<file path="config.mk">
export PLATFORM = ihp-sg13g2
export DESIGN_NAME = shift_add_mul16
export DESIGN_NICKNAME = d
export VERILOG_FILES = /design/src/rtl/mul_pkg.sv /design/src/rtl/adder32.sv /design/src/rtl/full_adder.sv /design/src/rtl/shift_add_mul16.sv
export SDC_FILE = /design/constraint.sdc
export NUM_CORES = 1
export LEC_CHECK = 0
export CAP_MARGIN = 10
export CORE_MARGIN = 17
export CORE_UTILIZATION = 50
export CTS_CLUSTER_DIAMETER = 50
export DETAILED_ROUTE_END_ITERATION = 16
export DONT_BUFFER_PORTS = 1
export PLACE_DENSITY = 0.69
export SETUP_SLACK_MARGIN = 0.1
export SLEW_MARGIN = 20
export SYNTH_ARGS = -nofsm -noshare
export SYNTH_HDL_FRONTEND = slang
export SYNTH_SLANG_ARGS = --single-unit
</file>
<file path="constraint.sdc">
create_clock -name clk -period 2.7 [get_ports clk]
set_input_delay 0.135 -clock clk [delete_from_list [all_inputs] [get_ports clk]]
set_output_delay 0.135 -clock clk [all_outputs]
set_load 0.01 [all_outputs]
</file>
<file path="src/rtl/mul_pkg.sv">
// Shared types and constants for the shift-and-add multiplier.
// Imported by the controller and by anything that inspects its state.
package mul_pkg;

  localparam int OP_W   = 16;
  localparam int PROD_W = 32;
  localparam int CNT_W  = 5;

  localparam logic [CNT_W-1:0] LAST_STEP = 5'd15;

  typedef enum logic [1:0] {
    IDLE = 2'd0,
    RUN  = 2'd1,
    DONE = 2'd2
  } state_t;

endpackage

</file>
<file path="src/rtl/adder32.sv">
// 32-bit ripple-carry adder built from full_adder cells.
// couts exposes every stage carry-out; couts[31] is the final carry.
module adder32 (
  input  logic [31:0] a,
  input  logic [31:0] b,
  input  logic        cin,
  output logic [31:0] sum,
  output logic [31:0] couts
);

  logic [32:0] carry;

  assign carry[0] = cin;

  for (genvar i = 0; i < 32; i++) begin : g_bit
    full_adder u_fa (
      .a    (a[i]),
      .b    (b[i]),
      .cin  (carry[i]),
      .sum  (sum[i]),
      .cout (carry[i+1])
    );
  end

  assign couts = carry[32:1];

endmodule

</file>
<file path="src/rtl/full_adder.sv">
// One-bit full adder, the cell of the ripple-carry adder32.
// Purely combinational.
module full_adder (
  input  logic a,
  input  logic b,
  input  logic cin,
  output logic sum,
  output logic cout
);

  assign sum  = a ^ b ^ cin;
  assign cout = (a & b) | (cin & (a ^ b));

endmodule

</file>
<file path="src/rtl/shift_add_mul16.sv">
// Multi-cycle unsigned 16x16 multiplier: sequences one adder32
// through a shift-and-add loop with valid/ready on both sides.
module shift_add_mul16
  import mul_pkg::*;
#(
  parameter bit EARLY_EXIT = 1'b0,
  parameter int OP_W       = 16
) (
  input  logic              clk,
  input  logic              reset,
  input  logic              in_valid,
  output logic              in_ready,
  input  logic [OP_W-1:0]   a,
  input  logic [OP_W-1:0]   b,
  output logic              out_valid,
  input  logic              out_ready,
  output logic [2*OP_W-1:0] product,
  output logic              busy
);

  if (OP_W != 16) begin : g_bad_width
    $error("shift_add_mul16: OP_W must be 16");
  end

  state_t state, state_nx;

  logic [PROD_W-1:0] acc, acc_nx;
  logic [PROD_W-1:0] mcand, mcand_nx;
  logic [OP_W-1:0]   mplier, mplier_nx;
  logic [CNT_W-1:0]  cnt, cnt_nx;

  logic [PROD_W-1:0] addend;
  logic [PROD_W-1:0] sum;
  logic [PROD_W-1:0] couts;
  logic              carry_top;
  logic              unused_carries;
  logic              last_step;

  assign addend = mplier[0] ? mcand : '0;

  adder32 u_add (
    .a     (acc),
    .b     (addend),
    .cin   (1'b0),
    .sum   (sum),
    .couts (couts)
  );

  // Final carry must stay low: a 16x16 product never overflows 32 bits.
  assign carry_top      = couts[31];
  assign unused_carries = ^couts[30:0];

  assign last_step = (cnt == LAST_STEP) ||
                     (EARLY_EXIT && ((mplier >> 1) == '0));

  always_comb begin
    state_nx  = state;
    acc_nx    = acc;
    mcand_nx  = mcand;
    mplier_nx = mplier;
    cnt_nx    = cnt;
    unique case (state)
      IDLE: begin
        if (in_valid) begin
          acc_nx    = '0;
          mcand_nx  = {{OP_W{1'b0}}, a};
          mplier_nx = b;
          cnt_nx    = '0;
          if (EARLY_EXIT && (b == '0)) state_nx = DONE;
          else                         state_nx = RUN;
        end
      end
      RUN: begin
        acc_nx    = sum;
        mcand_nx  = mcand << 1;
        mplier_nx = mplier >> 1;
        cnt_nx    = cnt + 5'd1;
        if (last_step) state_nx = DONE;
      end
      DONE: begin
        if (out_ready) state_nx = IDLE;
      end
      default: state_nx = IDLE;
    endcase
  end

  always_ff @(posedge clk) begin
    if (reset) begin
      state  <= IDLE;
      acc    <= '0;
      mcand  <= '0;
      mplier <= '0;
      cnt    <= '0;
    end else begin
      state  <= state_nx;
      acc    <= acc_nx;
      mcand  <= mcand_nx;
      mplier <= mplier_nx;
      cnt    <= cnt_nx;
    end
  end

  assign in_ready  = (state == IDLE);
  assign out_valid = (state == DONE);
  assign busy      = (state != IDLE);
  assign product   = acc;

endmodule

</file>
Word-level counts from Yosys, hierarchy flattened
Cells that the tools add are included. Widths: inputs -> output; s select.

Multiplexer cells: 13. Eq/ne operators: 6. Add/subtract/negate cells: 1. Bitwise logic cells: 154. Reduce and logical (&&, ||, !) cells: 5.

Operators with widths (number): $pmux 32 s2 (2); $mux 32 (3); $xor 1x1->1 (63); $and 1x1->1 (61); $pmux 16 s2 (1); $or 1x1->1 (30); $mux 16 (1); $pmux 5 s2 (1); $mux 2 (3); $pmux 2 s3 (1); $add 5x1->5 const B (1); $eq 5x4->1 const B (1); $mux 5 (1); $ne 2x2->1 const B (2); $reduce_bool 2->1 (2); $reduce_and 3->1 (1); $eq 2x1->1 const B (1); $eq 2x2->1 const B (1); $logic_not 2->1 (1); $ne 2x1->1 const B (1); $reduce_and 2->1 (1).

Word-level logic and storage cells: 184. Output and inout bits: 35. Register bits: 87.

Depth between registers and ports, before layout
Gate-level depths: netlist of run 1.

Depth after elaboration: 64. Mapped depth: 19. Gate-level depth less buffers: 16.

Hierarchy
Synthesis of run 1 repeated with hierarchy kept, for this count alone.

Cells, all modules: 683. Area total of the unflattened synthesis: 10186.0 um^2.

By module, submodules not included: shift_add_mul16 (cells an instance 523, area each 8502.2 um^2, instances 1); full_adder (cells an instance 5, area each 52.6 um^2, instances 32).

Worst setup path before layout of run 1
OpenSTA, ideal clock, no wires.

Kind: flip-flop to flip-flop. Start point: register mcand[3]. End point: register acc[30] (netlist: product[30]). Period minus slack after synthesis: 2720 ps. Cell stages (with the launch flop): 20. Required time: 2562 ps. Setup time: 138 ps. Buffers on the path: 3. Arrival time: 2582 ps. Path slack: -20 ps. Path through: dfrbpq_1 > buf_8 > nor2_2 > a21oi_2 > a22oi_1 > a21oi_1 > a221oi_1 > buf_2 > nand3_1 > a221oi_1 > or3_1 > buf_4 > a21o_2 > a21oi_2 > or4_2 > a221oi_1 > nand2b_1 > nand2_1 > mux2_1 > a221oi_1.

Longest elaborated chain between the ends: 58.

Ends and longest elaborated chain: start: declaration (line shift_add_mul16.sv:28) `logic [PROD_W-1:0] mcand, mcand_nx;`; start signal: assignment (line shift_add_mul16.sv:97) `mcand <= mcand_nx;`; $mux 32 (*) (line shift_add_mul16.sv:39) `assign addend = mplier[0] ? mcand : '0;`; $xor 1x1->1 (line full_adder.sv:12) `assign cout = (a & b) | (cin & (a ^ b));`; $and 1x1->1 (line full_adder.sv:12); $or 1x1->1 (*) (line full_adder.sv:12); $and 1x1->1 (*) (line full_adder.sv:12); $or 1x1->1 (*) (line full_adder.sv:12); $and 1x1->1 (*) (line full_adder.sv:12); $or 1x1->1 (*) (line full_adder.sv:12); [42 not listed]; $and 1x1->1 (*) (line full_adder.sv:12); $or 1x1->1 (*) (line full_adder.sv:12); $and 1x1->1 (*) (line full_adder.sv:12); $or 1x1->1 (*) (line full_adder.sv:12); $and 1x1->1 (*) (line full_adder.sv:12); $or 1x1->1 (*) (line full_adder.sv:12); $xor 1x1->1 (*) (line full_adder.sv:11) `assign sum = a ^ b ^ cin;`; $pmux 32 s2 (*) (line shift_add_mul16.sv:62) `unique case (state)`; end signal: assignment (line shift_add_mul16.sv:96) `acc <= acc_nx;`; end: declaration (line shift_add_mul16.sv:27) `logic [PROD_W-1:0] acc, acc_nx;`.

Mark *: on every way between the ends. The rest lies on a longest branch, timed or not. A chain may end at the register's enable or synchronous reset.

Worst setup path after layout of run 1
Start point: register mplier[0]. End point: register acc[30] (netlist: product[30]).

Longest elaborated chain between the ends: 62.

Ends and longest elaborated chain: start: declaration (line shift_add_mul16.sv:29) `logic [OP_W-1:0] mplier, mplier_nx;`; start signal: assignment (line shift_add_mul16.sv:98) `mplier <= mplier_nx;`; $mux 32 (*) (line shift_add_mul16.sv:39); $and 1x1->1 / $xor 1x1->1 (equally long branches) (line full_adder.sv:12); $and 1x1->1 (line full_adder.sv:12); $or 1x1->1 (line full_adder.sv:12); $and 1x1->1 (line full_adder.sv:12); $or 1x1->1 (line full_adder.sv:12); $and 1x1->1 (line full_adder.sv:12); $or 1x1->1 (line full_adder.sv:12); [46 not listed]; $and 1x1->1 (line full_adder.sv:12); $or 1x1->1 (line full_adder.sv:12); $and 1x1->1 (line full_adder.sv:12); $or 1x1->1 (line full_adder.sv:12); $and 1x1->1 (line full_adder.sv:12); $or 1x1->1 (line full_adder.sv:12); $xor 1x1->1 (*) (line full_adder.sv:11); $pmux 32 s2 (*) (line shift_add_mul16.sv:62).

Marked as above.

==> run metrics, run 1 <==
FF-to-FF setup slack=-0.16 ns; final-layout worst hold slack=-0.103 ns; share of cells above drive strength 1=0.0642; reg-to-reg endpoint=product[30]; Synth Flop Type=dfrbpq_1; cell taking the most area after synthesis=dfrbpq_1; HPWL reported at the end of detailed placement=16,900 um; wire per inst=21.1 um; Total Die Area=between 30,000 and 40,000 um2; number of global-route vias before repair=~6,400; Cell variety after synth=40; critical path's slowest cell=or4_2; flop and latch count out of synthesis=87; drt pass-1 iters=4; fraction of the core area covered by cells at the end of the flow=0.648; initial antenna violation count=0; Max-Cap Viols=0; cell count after synthesis=around 900; Well-Tap Cells=0; Die Height=roughly 190 um; Achievable Freq=approximately 350 MHz; Die X-Extent=~190 um; RSZ-0062 raised after global routing=yes; number of antenna diodes=0; final wirelength=between 20,000 and 25,000 um; Clock Tree Root=buf_8; portion of the post-synthesis area used by sequential elements=0.366; total gr overflow=0; clock latency at the later pin of the worst-skew pair=0.30 ns; CP Max Fanout=7; smallest setup slack after layout=-0.158 ns; dominant cells by area after synthesis=dfrbpq_1, a21oi_1, nand2_1; CORE AREA=22,400 um2; maximum number of pins on one net before global-route repair=87; Slew HR=0.817; number of cells on the worst reg-to-reg path=19; total negative slack for setup checks=-0.428 ns; total power divided by cell area=232 nW/um2; Num Clock Sinks=87; hold-fix buffer count after cts=roughly 70; Tightest Pin Transition=between 0.4 and 0.5 ns; element type at the critical path start=flop; H-tree levels=4; CP cell instances=buf_1 -> o21ai_1 -> and3_1 -> nor3_2 -> nor3_2 -> a221oi_1 -> buf_2 -> nand3_1 -> buf_1 -> o21ai_1 -> nor3_1 -> or4_1 -> and2_1 -> or4_2 -> a221oi_1 -> nand2b_1 -> mux2_1 -> nand3_1 -> a221oi_1; post-placement setup slack=-0.124 ns; detail-routed via count per cell=~5.7; DRC viols=0; crit-path most repeated cell=a221oi_1; WP data required=around 2.9 ns; mean instance size in the synthesized netlist=~13 um2; clock slew seen by the registers of the worst setup and hold paths=0.03 ns; Area Overhead vs Synth=24.6%; GPL Wtd Cong=~0.51; Critical Path End Type=flop; violated checks=negative hold slack, max-fanout violations, negative setup slack; Placed Instance Area=roughly 12,000 um2; critical path arrival=3.02 ns; result of the run=finished with violations; Worst Min Path Start=reset; clock tree from TritonCTS=done; worst min-delay path class=input port to flop; count of input and output buffers=0; top-level I/O count=71; number of max-fanout violations in the final report=1; area fraction of the dominant cell type after synthesis=0.366; Min Clock Period, post-route=about 2.9 ns; critical register-to-register path startpoint=mplier[0]; critical path class=flop to flop; worst hold path cell count=1; number of nets still failing antenna checks after routing=0; hold endpoint=product[29]; number of hold violations in the final report=10; all-layer global routing usage=0.0939; wire length of the first global-routing pass=38,400 um; layout net count=around 1,200; total leakage power=around 570 nW; total of warnings raised by yosys=1; setup clock skew after layout=roughly 0.0085 ns; summed instance area of the synthesized netlist=approximately 12,000 um2; cell area after layout=about 15,000 um2; worst vdd rail ir drop=between 0.009 and 0.01 V; most common cell after layout, fill and taps aside=buf_1; number of buffers created by CTS=17; max-slew violation count=0; top library cells by usage in the layout, fill and taps aside=buf_1, nor2_1, nand2_1; portion of the clock cycle consumed by the worst path in the final layout=1.06; number of core rows=39; peak per-stage delay on the critical path=0.26 ns; Detailed Route Iter0 Violations=around 360; final setup vio count=4; starting utilization of the core area=0.520; Longest Clk Path Bufs=2; total via count in the routed design=about 6,500
registers in the layout, summed over array words and instances (netlist names):
signal   flops
mcand       32
product     32
mplier      16
cnt          5
state        2
layout make-up:
cell class / instances / area [um2]
Clock inverter: 9 / 49.0
Fill cell: 1200 / 7900
Inverter: 29 / 163
Multi-Input combinational cell: 673 / 6270
Sequential cell: 87 / 4280
Clock buffer: 17 / 749
Timing Repair Buffer: 235 / 2380
Tie cell: 87 / 631
power breakdown:
group,total (mW),internal [mW],switching (mW)
Sequential,1.81,1.79,0.0198
Combinational,0.245,0.101,0.143
Clock,1.32,0.897,0.420
Total,3.37,2.79,0.583
per-layer routing:
layer / routed length [um] / GRT usage / vias to the layer above
Metal5: 22 / 0 / -
Metal1: - / - / 3463
Metal2: 12600 / 0.236 / 2896
Metal3: 10600 / 0.148 / 145
Metal4: 770 / 0.00129 / 4
cell families (layout without fill, tap and decap cells):
family          after synthesis  count (layout)  synth area share
compound gates              256             256             0.217
xor+xnor                     29              29            0.0361
buf+inv                     137             290             0.105
flops                        87              87             0.366
mux                           4               4           0.00622
other cells                   1              87          0.000622
simple gates                384             384             0.269
timing repair:
item | in CTS | in global routing
setup buffers | 8 | 17
setup endpoints to repair | 4 | 15
endpoints found under the hold margin | 82 | 10
gates resized for setup | 7 | 23
pin swaps | 9 | 26
how the worst max path moves through the flow:
| stage | start | endpoint | cells after the start | slack [ns] |
|---|---|---|---|---|
| floorplan | mcand[12] | product[30] | 19 | 0.04 |
| global placement | mplier[0] | product[29] | 19 | -0.11 |
| detailed placement | mplier[0] | product[30] | 19 | -0.12 |
| CTS | mplier[0] | product[30] | 18 | -0.11 |
| global route | mplier[0] | product[30] | 20 | -0.47 |
| finish | mplier[0] | product[30] | 19 | -0.16 |
critical path: cells and delay by family (launching register included):
family / cells / cell delay (ns)
muxes: 1 / 0.16
buffers and inverters: 3 / 0.33
AOI/OAI and AO/OA: 5 / 0.74
and+or+nand+nor: 10 / 1.26
DFF: 1 / 0.22
synthesized netlist by cell type, types with 7 or more instances:
library cell / instances
dfrbpq_1: 87
xnor2_1: 18
nand4_1: 9
a21oi_1: 121
nor3_1: 19
buf_8: 12
nor2b_1: 7
nor2_1: 130
o21ai_1: 62
or2_1: 9
xor2_1: 11
nand3_1: 17
buf_4: 11
nor4_1: 9
nand2b_1: 11
a22oi_1: 44
and2_1: 20
buf_1: 83
nand2_1: 131
inv_1: 27
a221oi_1: 12
a21o_1: 14
metrics by stage:
| stage | power, mW | instances |
|---|---|---|
| 2_1_floorplan | 1.99 | 984 |
| 3_3_place_gp | 2.02 | 1014 |
| 3_5_place_dp | 2.02 | 1014 |
| 4_1_cts | 3.38 | 1120 |
| 5_1_grt | 3.48 | 1137 |
| 6_report | 3.37 | 1137 |
No activity file was read; power rests on OpenSTA's default activity.
==> run 2, diff against run 1 <==
--- a/config.mk
+++ b/config.mk
@@ -6,6 +6,7 @@
 export NUM_CORES = 1
 export LEC_CHECK = 0
 export CAP_MARGIN = 10
+export CORE_ASPECT_RATIO = 1.25
 export CORE_MARGIN = 17
 export CORE_UTILIZATION = 50
 export CTS_CLUSTER_DIAMETER = 50
==> run metrics, run 2 (synthesized netlist as in run 1, its figures left out) <==
Tightest Pin Transition=a little under 0.5 ns; FF-to-FF setup slack=-0.25 ns; Crit path buffers/inverters=4; reg-to-reg endpoint=product[30]; GPL Wtd Cong=0.518; total negative slack for setup checks=-0.776 ns; Max-Cap Viols=0; CP Max Fanout=6; violated checks=negative hold slack, max-fanout violations, negative setup slack; total power divided by cell area=between 200 and 250 nW/um2; RSZ-0062 raised after global routing=yes; all-layer global routing usage=0.0960; share of cells above drive strength 1=0.0618; critical path arrival=between 3 and 4 ns; number of antenna diodes=0; worst hold path cell count=1; register area=roughly 4300 um2; smallest setup slack after layout=-0.251 ns; total via count in the routed design=approximately 6,600; element type at the critical path start=flop; post-placement setup slack=-0.159 ns; most common cell after layout, fill and taps aside=buf_1; Detailed Route Iter0 Violations=364; Die Height=just over 200 um; final setup vio count=4; crit-path most repeated cell=buf_2; clock latency at the later pin of the worst-skew pair=~0.31 ns; Achievable Freq=approximately 340 MHz; H-tree levels=4; top-level I/O count=just over 70; CORE AREA=22,600 um2; layout net count=1,188; worst min-delay path class=input port to flop; Slew HR=0.806; number of cells on the worst reg-to-reg path=20; clock tree from TritonCTS=done; worst vdd rail ir drop=about 0.007 V; initial antenna violation count=0; Worst Min Path Start=reset; max-slew violation count=0; Critical Path End Type=flop; CP cell instances=buf_2 -> o21ai_1 -> nor2_1 -> a22oi_1 -> buf_2 -> a21oi_2 -> o21ai_1 -> buf_1 -> nand4_1 -> a22oi_1 -> buf_2 -> and3_1 -> a21o_2 -> a21oi_2 -> or4_2 -> a221oi_1 -> nand2b_1 -> mux2_1 -> nand3_1 -> a221oi_1; wire length of the first global-routing pass=39,700 um; portion of the clock cycle consumed by the worst path in the final layout=1.09; Num Clock Sinks=between 80 and 90; number of max-fanout violations in the final report=1; number of global-route vias before repair=between 6,000 and 7,000; setup clock skew after layout=0.0139 ns; detail-routed via count per cell=5.69; drt pass-1 iters=5; Crit path max-delay family=compound AO/OA/AOI/OAI gates; critical path class=flop to flop; number of nets still failing antenna checks after routing=0; final wirelength=around 24,000 um; Min Clock Period, post-route=2.95 ns; final-layout worst hold slack=-0.107 ns; hold-fix buffer count after cts=75; critical register-to-register path startpoint=mplier[0]; number of hold violations in the final report=9; count of input and output buffers=0; Well-Tap Cells=0; number of buffers created by CTS=17; top library cells by usage in the layout, fill and taps aside=buf_1, nand2_1, nor2_1; Die X-Extent=roughly 170 um; starting utilization of the core area=0.516; wire per inst=21.0 um; total gr overflow=0; Area Overhead vs Synth=26.8%; DRC viols=0; number of core rows=44; WP data required=about 2.9 ns; HPWL reported at the end of detailed placement=between 15,000 and 20,000 um; Total Die Area=between 30,000 and 40,000 um2; Longest Clk Path Bufs=2; Layout fillers=1,222; maximum number of pins on one net before global-route repair=between 80 and 90; total leakage power=around 570 nW; result of the run=finished with violations; clock slew seen by the registers of the worst setup and hold paths=about 0.030 ns; Clock Tree Root=buf_8; peak per-stage delay on the critical path=~0.25 ns; total area of multi-input combinational cells=around 6300 um2; hold endpoint=product[27]; critical path's slowest cell=or4_2
[run 2: cell types whose count changed in the layout (fill, tap and decap cells not counted), moves of 2 or more]
cell | previous run | this run
buf_2 | 14 | 11
buf_1 | 149 | 174
dfrbpq_1 | 79 | 81
dfrbpq_2 | 8 | 6
dlygate4sd3_1 | 72 | 75
buf_8 | 1 | 3
[run 2: layer usage]
layer / vias to the layer above / global-route usage / routed length [um]
Metal1: 3526 / - / -
Metal2: 2950 / 0.257 / 13700
Metal3: 148 / 0.139 / 9950
Metal4: 0 / 0 / 795
Metal5: - / 0 / 0
[run 2: worst register-to-register path: cells and delay by family, from the launching register on]
family	cells	stage delay [ns]
DFF	1	0.21
buffers and inverters	4	0.47
and+or+nand+nor	6	0.80
AOI/OAI and AO/OA	9	1.18
muxes	1	0.16
[run 2: cell type report]
cell class,instances,share of cell area
timing repair buffer,257,0.176
clock buffer,23,0.0536
inverter,29,0.0109
clock inverter,9,0.00331
tie,87,0.0427
sequential,87,0.289
multi-input combinational,673,0.424
[run 2: through the flow]
| step | utilization | area, um2 | hold WS [ns] | total power, mW | std cells |
|---|---|---|---|---|---|
| after floorplan | - | 12300 | 0.249 | 1.99 | 984 |
| after detailed placement | 0.547 | 12400 | 0.232 | 2.02 | 1027 |
| after global routing | 0.655 | 14800 | -0.0987 | 3.53 | 1165 |
| after CTS | 0.647 | 14600 | -0.0810 | 3.44 | 1150 |
| final | 0.655 | 14800 | -0.107 | 3.42 | 1165 |
| after global placement | 0.547 | 12400 | 0.230 | 2.02 | 1027 |
[run 2: how the worst max path moves through the flow]
stage,from,to,cells after the start
2_1_floorplan,mcand[12],product[30],19
3_3_place_gp,mplier[0],product[30],18
3_5_place_dp,mplier[0],product[30],18
4_1_cts,mplier[0],product[30],20
5_1_grt,mplier[0],product[30],20
6_report,mplier[0],product[30],20
[run 2: power breakdown]
| part | internal [mW] | switching [mW] |
|---|---|---|
| Combinational | 0.105 | 0.145 |
| Sequential | 1.79 | 0.0192 |
| Clock | 0.922 | 0.438 |
[run 2: repair_timing]
| item | in CTS | in global routing |
|---|---|---|
| resized for setup | 12 | 18 |
| setup buffers | 16 | 15 |
| endpoints found under the hold margin | 82 | 9 |
| pin swaps | 30 | 27 |
| setup endpoints to repair | 4 | 13 |
